==> src/rtl/gin_bus.sv <==
// gin_bus: tag-routed multicast distribution bus with a serial ID scan chain.
// Each downstream master owns one ID register. The IDs are loaded by shifting
// them in through id_scan_in while set_id is high. The last ID leaves on
// id_scan_out, so several buses can be daisy-chained.
// An incoming {enable, tag, value} word is presented combinationally to every
// master whose ID equals the tag. The source sees ready only when all of those
// masters are ready, so a multicast completes in one cycle or stalls as a whole.
// The bus holds no data of its own.
// Optional feature: define GIN_BROADCAST_EN to make the all-ones tag address
// every master regardless of its ID.
module gin_bus #(
  parameter int MASTER_NUMS = 14,
  parameter int ID_LEN      = 4,
  parameter int VALUE_LEN   = 8
) (
  input  logic                        clk,
  input  logic                        rst,
  input  logic [ID_LEN+VALUE_LEN:0]   enable_tag_value,
  output logic                        ready,
  input  logic                        master_ready       [MASTER_NUMS],
  output logic [VALUE_LEN:0]          master_enable_data [MASTER_NUMS],
  input  logic                        set_id,
  input  logic [ID_LEN-1:0]           id_scan_in,
  output logic [ID_LEN-1:0]           id_scan_out
);

  // Fields of the incoming word: enable is the MSB and value is in the LSBs.
  logic                 in_enable;
  logic [ID_LEN-1:0]    in_tag;
  logic [VALUE_LEN-1:0] in_value;

  assign in_enable = enable_tag_value[ID_LEN+VALUE_LEN];
  assign in_tag    = enable_tag_value[ID_LEN+VALUE_LEN-1:VALUE_LEN];
  assign in_value  = enable_tag_value[VALUE_LEN-1:0];

  // ID chain state and its next-state value.
  logic [ID_LEN-1:0] id_q [MASTER_NUMS];
  logic [ID_LEN-1:0] id_d [MASTER_NUMS];

  // Per-master match, and "this master does not block the transfer".
  logic [MASTER_NUMS-1:0] match;
  logic [MASTER_NUMS-1:0] accept;

  // Data may only be delivered outside reset and outside ID programming.
  logic deliver_ok;
  assign deliver_ok = ~rst & ~set_id;

  // With broadcast support, the all-ones tag overrides the ID compare.
  logic tag_bcast;
`ifdef GIN_BROADCAST_EN
  localparam logic [ID_LEN-1:0] BCAST_TAG = '1;
  assign tag_bcast = (in_tag == BCAST_TAG);
`else
  assign tag_bcast = 1'b0;
`endif

  genvar gi;
  generate
    for (gi = 0; gi < MASTER_NUMS; gi++) begin : g_master
      // Scan chain next state: the head takes the serial input, and every
      // other stage takes its upstream neighbour. All stages hold while idle.
      if (gi == 0) begin : g_head
        assign id_d[gi] = set_id ? id_scan_in : id_q[gi];
      end else begin : g_body
        assign id_d[gi] = set_id ? id_q[gi-1] : id_q[gi];
      end

      assign match[gi]  = (id_q[gi] == in_tag) | tag_bcast;
      assign accept[gi] = ~match[gi] | master_ready[gi];

      // The value fans out to every master. Only matching masters see enable.
      assign master_enable_data[gi] = {in_enable & match[gi] & deliver_ok, in_value};
    end
  endgenerate

  // ID registers: reset to all-ones, and shift on every edge with set_id high.
  always_ff @(posedge clk or posedge rst) begin
    if (rst) begin
      for (int k = 0; k < MASTER_NUMS; k++) id_q[k] <= '1;
    end else begin
      for (int k = 0; k < MASTER_NUMS; k++) id_q[k] <= id_d[k];
    end
  end

  // When no master matches, accept is all ones and the word is dropped.
  assign ready       = deliver_ok & (&accept);
  assign id_scan_out = id_q[MASTER_NUMS-1];

endmodule

==> config.mk <==
export PLATFORM = asap7
export DESIGN_NAME = gin_bus
export DESIGN_NICKNAME = d
export VERILOG_FILES = /design/src/rtl/gin_bus.sv
export SDC_FILE = /design/constraint.sdc
export NUM_CORES = 1
export LEC_CHECK = 0
export BUFFER_PORTS_ARGS = -buffer_cell BUFx2_ASAP7_75t_R
export CORE_ASPECT_RATIO = 1.75
export CORE_UTILIZATION = 37
export CORNER = TC
export CTS_CLUSTER_DIAMETER = 20
export DETAILED_ROUTE_END_ITERATION = 8
export GPL_ROUTABILITY_DRIVEN = 0
export REMOVE_ABC_BUFFERS = 1
export SYNTH_ARGS = -nofsm -noshare
export SYNTH_HDL_FRONTEND = slang
export SYNTH_SLANG_ARGS = --single-unit
export TNS_END_PERCENT = 20
==> constraint.sdc <==
# times in ps, capacitances in fF
create_clock -name clk -period 556 [get_ports clk]
set_clock_uncertainty 10 [all_clocks]
set_input_delay 83.4 -clock clk [delete_from_list [all_inputs] [get_ports clk]]
set_output_delay 83.4 -clock clk [all_outputs]
set_load 3 [all_outputs]
==> results of run 1 <==
==> report_power, final <==
part | internal [uW] | total, uW | switching, uW
registers | 132 | 153 | 21.1
clock network | 26.5 | 62.9 | 36.4
logic | 51.0 | 93.4 | 42.4
total | 210 | 310 | 100
==> cell usage in the layout (no fill, tap or decap), types with 8 or more instances in the layout <==
| cell | n |
|---|---|
| DFFASRHQNx1 | 56 |
| NAND2x1 | 12 |
| OA21x2 | 8 |
| XOR2x2 | 20 |
| AOI21x1 | 48 |
| OR4x1 | 9 |
| AND2x2 | 51 |
| XNOR2x1 | 12 |
| NOR2x1 | 10 |
| XNOR2x2 | 24 |
| BUFx2 | 45 |
| INVx1 | 8 |
| TIEHIx1 | 56 |
==> state kept, by name, summed over array words and instances, names as in the netlist <==
| register | flops |
|---|---|
| id_q | 52 |
| id_scan_out | 4 |
==> layer usage <==
layer	routed length [um]	vias up	global-route usage
M1	-	1085	-
M2	333	1708	0.116
M3	554	123	0.132
M4	145	161	0.0435
M5	57	4	0.0168
M6	1	0	0
M7	0	-	0
==> cell type report <==
cell class / count / area, um2 / area share
Timing Repair Buffer: 48 / 3.62 / 0.0631
Inverter: 10 / 0.467 / 0.00814
Tap cell: 120 / 3.50 / 0.0611
Tie cell: 56 / 2.45 / 0.0428
Sequential cell: 56 / 21.2 / 0.371
Clock inverter: 1 / 0.0729 / 0.00127
Multi-Input combinational cell: 212 / 25.2 / 0.439
Clock buffer: 7 / 0.787 / 0.0137
==> critical path: stages <==
cell and delay [ps]:
BUFx2 46, XNOR2x2 47, OR4x1 46, OAI22x1 18
OR5x1 28, NOR3x1 15, BUFx2 26
==> kinds of logic (layout without fill, tap and decap cells) <==
family	after synthesis	count (layout)	synth area share
buf+inv	142	66	0.189
simple gates	94	94	0.153
compound gates	62	62	0.127
xor+xnor	56	56	0.160
flops	56	56	0.371
other cells	1	56	0.000764
==> path summary, 6_finish.rpt <==
kind,startpoint,to,cells past startpoint
setup / recovery,enable_tag_value[9],ready,7
hold / removal,id_scan_in[0],id_q[52]$_DFFE_PP1P_,2
max in group asynchronous,rst,id_q[32]$_DFFE_PP1P_,3
setup reg to reg,id_q[32]$_DFFE_PP1P_,id_q[28]$_DFFE_PP1P_,2
hold reg to reg,id_q[8]$_DFFE_PP1P_,id_q[8]$_DFFE_PP1P_,1
min in group asynchronous,rst,id_scan_out[1]$_DFFE_PP1P_,2
==> per-stage QoR <==
stage	instances	cell area (um2)	worst slack, ps
2_1_floorplan	334	49.3	124
3_3_place_gp	502	56.4	151
3_5_place_dp	502	56.4	148
4_1_cts	510	57.3	147
5_1_grt	510	57.3	140
6_report	510	57.3	148
==> results.toml, run 1 <==
[sta]
layout_min_cycle_time_ps = 408
max_freq_mhz = 2450
setup_viol = 0
layout_worst_path_cycle_share = 0.734
maxSlewViolCount = 0
finalHoldViolations = 0
hold_ws_ps = 31.5
worst_pin_slew_ps = 213
rsz0062_at_grt = "no"
slew_headroom = 0.334
final.setup.tns_ps = 0

[setup_path]
cp.required_ps = 463
path_class = "primary input to output pin"
crit_fanout = 14
worst_setup_path_start_kind = "primary input"
cp.arrival_ps = 315
regToRegSetupSlack_ps = 405
cp-end-kind = "output pin"

[clock_tree]
cts_max_level = 2
cts_tree = "done"
cts-root-buf = "BUFx4"
worstSkewPairLatency_ps = 59
cts_hold_buf = 0
numCtsBuffers = 5
cts_resized = 0
cts_max_path_buffers = 2
cts_setup_buffers = 0
clock-sinks = 56
path_clk_slew_ps = 29

[synthesis]
syn_area_um2 = 57.3
yosysMostFrequentCell = "BUFx2"
synth_top_area_share = 0.371
yosys-top-cells-count = "BUFx2 (128), DFFASRHQNx1 (56), AND2x2 (51), AOI21x1 (48), XNOR2x2 (24)"
yosys_register_bits = 56
async_reset_ff_frac = 1.00
synth_area_leaders = "DFFASRHQNx1 (37%), BUFx2 (16%), AOI21x1 (9.8%)"
seq_area_frac_synth = 0.371
synthDistinctLibCells = 24
synth_cells = 411
avgSynthCellArea_um2 = 0.139
synth_warnings = 1
synth_top_cell_by_area = "DFFASRHQNx1"
synth_top_flop_cell = "DFFASRHQNx1"

[floorplanning]
pin_count = 165
start_util = 0.378
rows = 60
die-area_um2 = 210
die_h_um = 18.5
die_x_um = 11.4
coreArea_um2 = 151

[global_route]
grt_max_degree = 46
grt_overflow = 0
grt_pass1_wl_um = 1700
grt_pass1_vias = 2969
grt_use_total = 0.0629

[detailed_routing]
wl_um = 1090
drc = 0
vias_per_cell = 6.04
ant_nets = 0
num_vias = 3081
avgRoutedWirePerCell_um = 2.14
drtPass1Iterations = 3
dr.first_iter.drc_count = 96

[cells_and_area]
finish.utilization = 0.379
syn2layout_area_growth_pct = 0.0503
antenna_cells = 0
drive_gt1_frac = 0.418
fillers = 768
fin_nets = 423

[place]
numPortBuffers = 44
place_hpwl_um = 858

[pwr]
p_total_uw = 310
vdd_drop_max_v = 0.00121
p_leak_uw = 0.0395
p_per_area_nw_per_um2 = 5410

[min_path]
hold_class = "primary input to register"

[outcome]
status = "completed"

[job]
maxCapViolCount = 0
Note: power is estimated with default switching activity, not from simulation.
==> inputs of run 2 (changes only) <==
--- a/config.mk
+++ b/config.mk
@@ -12,6 +12,7 @@
 export CTS_CLUSTER_DIAMETER = 20
 export DETAILED_ROUTE_END_ITERATION = 8
 export GPL_ROUTABILITY_DRIVEN = 0
+export PLACE_DENSITY = 0.66
 export REMOVE_ABC_BUFFERS = 1
 export SYNTH_ARGS = -nofsm -noshare
 export SYNTH_HDL_FRONTEND = slang
==> constraint.sdc (replaced) <==
# times in ps, capacitances in fF
create_clock -name clk -period 346 [get_ports clk]
set_clock_uncertainty 10 [all_clocks]
set_input_delay 51.9 -clock clk [delete_from_list [all_inputs] [get_ports clk]]
set_output_delay 51.9 -clock clk [all_outputs]
set_load 3 [all_outputs]
==> results.toml, run 2 (synthesized netlist as in run 1, its figures left out) <==
[outcome]
status = "finished, violations left"
failed_checks = "negative setup slack"

[place]
dp_slack_ps = 14.6
numPortBuffers = 44
placed_area_um2 = 57.1
place_hpwl_um = 832

[detailed_routing]
avgRoutedWirePerCell_um = 2.02
drc = 0
dr.first_iter.drc_count = 55
num_vias = 3243
ant_nets = 0
drtPass1Iterations = 3
vias_per_cell = 5.91
wl_um = 1110

[pwr]
vdd_drop_max_v = 0.00256
p_total_uw = 522
p_per_area_nw_per_um2 = 8550
p_leak_uw = 0.0449

[clock_tree]
worstSkewPairLatency_ps = 59
path_clk_slew_ps = 30
cts_tree = "done"
numCtsBuffers = 5
cts_max_path_buffers = 2
cts-root-buf = "BUFx4"
cts_max_level = 2
clock-sinks = 56

[floorplanning]
start_util = 0.378
rows = 60
coreArea_um2 = 151
die-area_um2 = 210
die_h_um = 18.5
die_x_um = 11.4
pin_count = 165

[setup_path]
regToRegSetupSlack_ps = 186
cp.required_ps = 284
crit_fanout = 2
path_class = "register to output pin"
worst_setup_path_start_kind = "register"
r2r-start = "id_q[49]$_DFFE_PP1P_"
cp-end-kind = "output pin"
r2r-end = "id_q[45]$_DFFE_PP1P_"
cp.arrival_ps = 297
reg2reg_depth = 3

[global_route]
grt_pass1_wl_um = 1770
grt_overflow = 0
grt_pass1_vias = 3261
grt_use_total = 0.0648
grt_max_degree = 57

[cells_and_area]
fin_nets = 462
top_register = "id_q"
multi_input_area_um2 = 25.2
layout_common_cells = "DFFASRHQNx1 (56), TIEHIx1 (56), AND2x2 (51)"
largest_reg_flops = 52
antenna_cells = 0
seq_area_um2 = 21.2
drive_gt1_frac = 0.471
finish.utilization = 0.403
syn2layout_area_growth_pct = 6.59
fillers = 736
stdcell_area_um2 = 61.0

[sta]
final.setup.tns_ps = -13.2
finalHoldViolations = 0
maxSlewViolCount = 0
slew_headroom = 0.586
rsz0062_at_grt = "yes"
layout_worst_path_cycle_share = 1.04
worst_pin_slew_ps = 133
worst_slack_ps = -13.2
max_freq_mhz = 2780
layout_min_cycle_time_ps = 359
setup_viol = 1

[min_path]
hold_class = "primary input to async pin"

[job]
maxCapViolCount = 0
run 2: cell types whose count changed in the layout (fill, tap and decap cells not counted), sizes merged:
cell  before  now
INV       11   10
BUF       55   95
run 2: power by group:
part           total (uW)  switching (uW)  internal [uW]
clock                99.5            57.8           41.7
combinational         183            80.1            102
sequential            240            27.3            213
run 2: per-stage QoR:
step / hold WS [ps] / instances
after floorplan: 49.2 / 334
after global placement: 51.3 / 505
after detailed placement: 52.2 / 505
after CTS: 13.5 / 548
after global routing: 10.8 / 549
final: 10.3 / 549
run 2: worst max-delay path by stage:
stage	startpoint	endpoint	slack, ps	cells after the start
after floorplan	set_id	id_q[52]$_DFFE_PP1P_	-55	2
after detailed placement	enable_tag_value[11]	ready	15	8
after CTS	id_q[33]$_DFFE_PP1P_	ready	-14	6
after global placement	enable_tag_value[11]	ready	15	8
after global routing	id_q[33]$_DFFE_PP1P_	ready	-25	6
final	id_q[25]$_DFFE_PP1P_	ready	-13	6
run 2: final cells by class:
| type | count | share of cell area |
|---|---|---|
| inverters | 10 | 0.00764 |
| multi-input cells | 212 | 0.412 |
| repair buffers | 87 | 0.121 |
| flip-flops and latches | 56 | 0.348 |
| clock buffers | 8 | 0.0136 |
| tie cells | 56 | 0.0401 |
| well taps | 120 | 0.0573 |
run 2: repair_timing:
action,4_1_cts,5_1_grt
endpoints found under the setup margin,1,1
hold buffers,4,0
setup buffers,31,1
gates resized for setup,1,0
pin swaps,4,0
endpoints found under the hold margin,4,0
cloned,0,0
run 2: layer usage:
layer  wire length (um)  up-vias  GRT usage
M4                  156      162     0.0435
M3                  541      136      0.134
M7                    0        -          0
M6                    0        0          0
M1                    -     1158          -
M2                  354     1785      0.124
M5                   56        2     0.0161
run 2: critical path, cell delays in order, from the launching register on:
cell	delay, ps
DFFASRHQNx1	67
XNOR2x2	42
OR4x1	46
OAI22x1	18
OR5x1	25
NOR3x1	15
BUFx3	23
==> inputs of run 3 (changes only) <==
--- a/config.mk
+++ b/config.mk
@@ -12,7 +12,6 @@
 export CTS_CLUSTER_DIAMETER = 20
 export DETAILED_ROUTE_END_ITERATION = 8
 export GPL_ROUTABILITY_DRIVEN = 0
-export PLACE_DENSITY = 0.66
 export REMOVE_ABC_BUFFERS = 1
 export SYNTH_ARGS = -nofsm -noshare
 export SYNTH_HDL_FRONTEND = slang
==> constraint.sdc (replaced) <==
# times in ps, capacitances in fF
create_clock -name clk -period 340 [get_ports clk]
set_clock_uncertainty 10 [all_clocks]
set_input_delay 51 -clock clk [delete_from_list [all_inputs] [get_ports clk]]
set_output_delay 51 -clock clk [all_outputs]
set_load 3 [all_outputs]
==> results.toml, run 3 (synthesized netlist as in run 1, its figures left out) <==
[pwr]
p_per_area_nw_per_um2 = 8750
intPower_uw = 356
swShare = 0.323
p_clk_frac = 0.199
p_comb_frac = 0.331
p_sw_uw = 170
p_leak_uw = 0.0433
seq_power_share = 0.470
vdd_drop_max_v = 0.00317

[floorplanning]
coreArea_um2 = 151
die-area_um2 = 210
start_util = 0.378
rows = 60
pin_count = 165
die_x_um = 11.4
die_h_um = 18.5

[sta]
slew_headroom = 0.615
setup_viol = 1
worst_pin_slew_ps = 123
max_freq_mhz = 2760
hold_ws_ps = 10.7
layout_min_cycle_time_ps = 362
maxSlewViolCount = 0
finalHoldViolations = 0
rsz0062_at_grt = "yes"
layout_worst_path_cycle_share = 1.07
worst_slack_ps = -22.2

[detailed_routing]
wl_um = 1080
wl_m4_um = 149
vias_per_cell = 5.88
dr.first_iter.drc_count = 83
ant_nets = 0
avgRoutedWirePerCell_um = 1.99
m2_length_um = 344
wl_m3_um = 524
num_vias = 3174
drc = 0
drtPass1Iterations = 4

[clock_tree]
cts-root-buf = "BUFx4"
cts_max_level = 2
worstSkewPairLatency_ps = 59
cts_tree = "done"
path_clk_slew_ps = 31
numCtsBuffers = 5
cts_max_path_buffers = 2
clock-sinks = 56

[place]
place_hpwl_um = 836
dp_slack_ps = 8.01
placed_area_um2 = 57.0
numPortBuffers = 44

[cells_and_area]
drive_gt1_frac = 0.460
fillers = 761
syn2layout_area_growth_pct = 4.79
antenna_cells = 0
finish.utilization = 0.396
fin_nets = 453
stdcell_area_um2 = 60.0
top_register = "id_q"
largest_reg_flops = 52
layout_common_cells = "DFFASRHQNx1 (56), TIEHIx1 (56), AND2x2 (51)"

[job]
maxCapViolCount = 0

[global_route]
grt_pass1_vias = 3035
grt_pass1_wl_um = 1690
grt_max_degree = 55
grt_use_total = 0.0620
grt_overflow = 0

[setup_path]
cp.arrival_ps = 301
cp.required_ps = 279
worst_setup_path_start_kind = "register"
cp-end-kind = "output pin"
crit_fanout = 3
path_class = "register to output pin"

[min_path]
hold_class = "primary input to async pin"

[outcome]
failed_checks = "negative setup slack"
status = "finished, violations left"
-- run 3: worst max-delay path: stages, from the launching register on --
cell and delay, ps:
DFFASRHQNx1 72, XNOR2x2 44, OR4x1 48, OAI22x1 17, AO21x1 23, NOR3x1 12
BUFx3 23
-- run 3: power groups by stage --
stage	Clock [uW]	Combinational [uW]	Sequential [uW]
floorplan	0	123	252
global placement	0	154	257
detailed placement	0	155	257
CTS	107	170	248
global route	112	182	249
finish	104	174	247
-- run 3: final cells by class --
type	count	area, um2	share of cell area
Timing Repair Buffer	78	6.31	0.105
Inverter	10	0.467	0.00778
Multi-Input combinational cell	212	25.2	0.419
Clock buffer	6	0.714	0.0119
Tie cell	56	2.45	0.0408
Tap cell	120	3.50	0.0583
Clock inverter	2	0.160	0.00267
Sequential cell	56	21.2	0.354
-- run 3: final timing paths --
check	endpoint	depth (start not counted)	from	slack (ps)
max	ready	6	id_q[21]$_DFFE_PP1P_	-22
min	id_scan_out[2]$_DFFE_PP1P_	2	rst	11
max reg2reg	id_q[52]$_DFFE_PP1P_	3	id_q[52]$_DFFE_PP1P_	179
min reg2reg	id_q[12]$_DFFE_PP1P_	1	id_q[12]$_DFFE_PP1P_	50
max in group asynchronous	id_q[44]$_DFFE_PP1P_	3	rst	182
min in group clk	id_scan_out[2]$_DFFE_PP1P_	3	set_id	11
-- run 3: stage by stage --
step	total power, uW	cells	setup TNS [ps]
4_1_cts	525	533	-23.4
3_5_place_dp	413	507	0
3_3_place_gp	411	507	0
6_report	525	540	-22.2
5_1_grt	544	540	-32.0
2_1_floorplan	375	334	-2741
-- run 3: what timing repair did --
item                                    in CTS  in global routing
resized for setup                            1                  0
endpoints found under the setup margin       1                  1
hold endpoints to repair                     4                  0
setup buffers                               14                  7
pin swaps                                    3                  2
hold buffers                                 4                  0
-- run 3: per-layer routing --
| metal | global-route usage | share of wire | vias up |
|---|---|---|---|
| M7 | 0 | 0 | - |
| M5 | 0.0166 | 0.053 | 2 |
| M1 | - | - | 1137 |
| M4 | 0.0403 | 0.14 | 154 |
| M6 | 0 | 0 | 0 |
| M3 | 0.125 | 0.49 | 145 |
| M2 | 0.122 | 0.32 | 1736 |
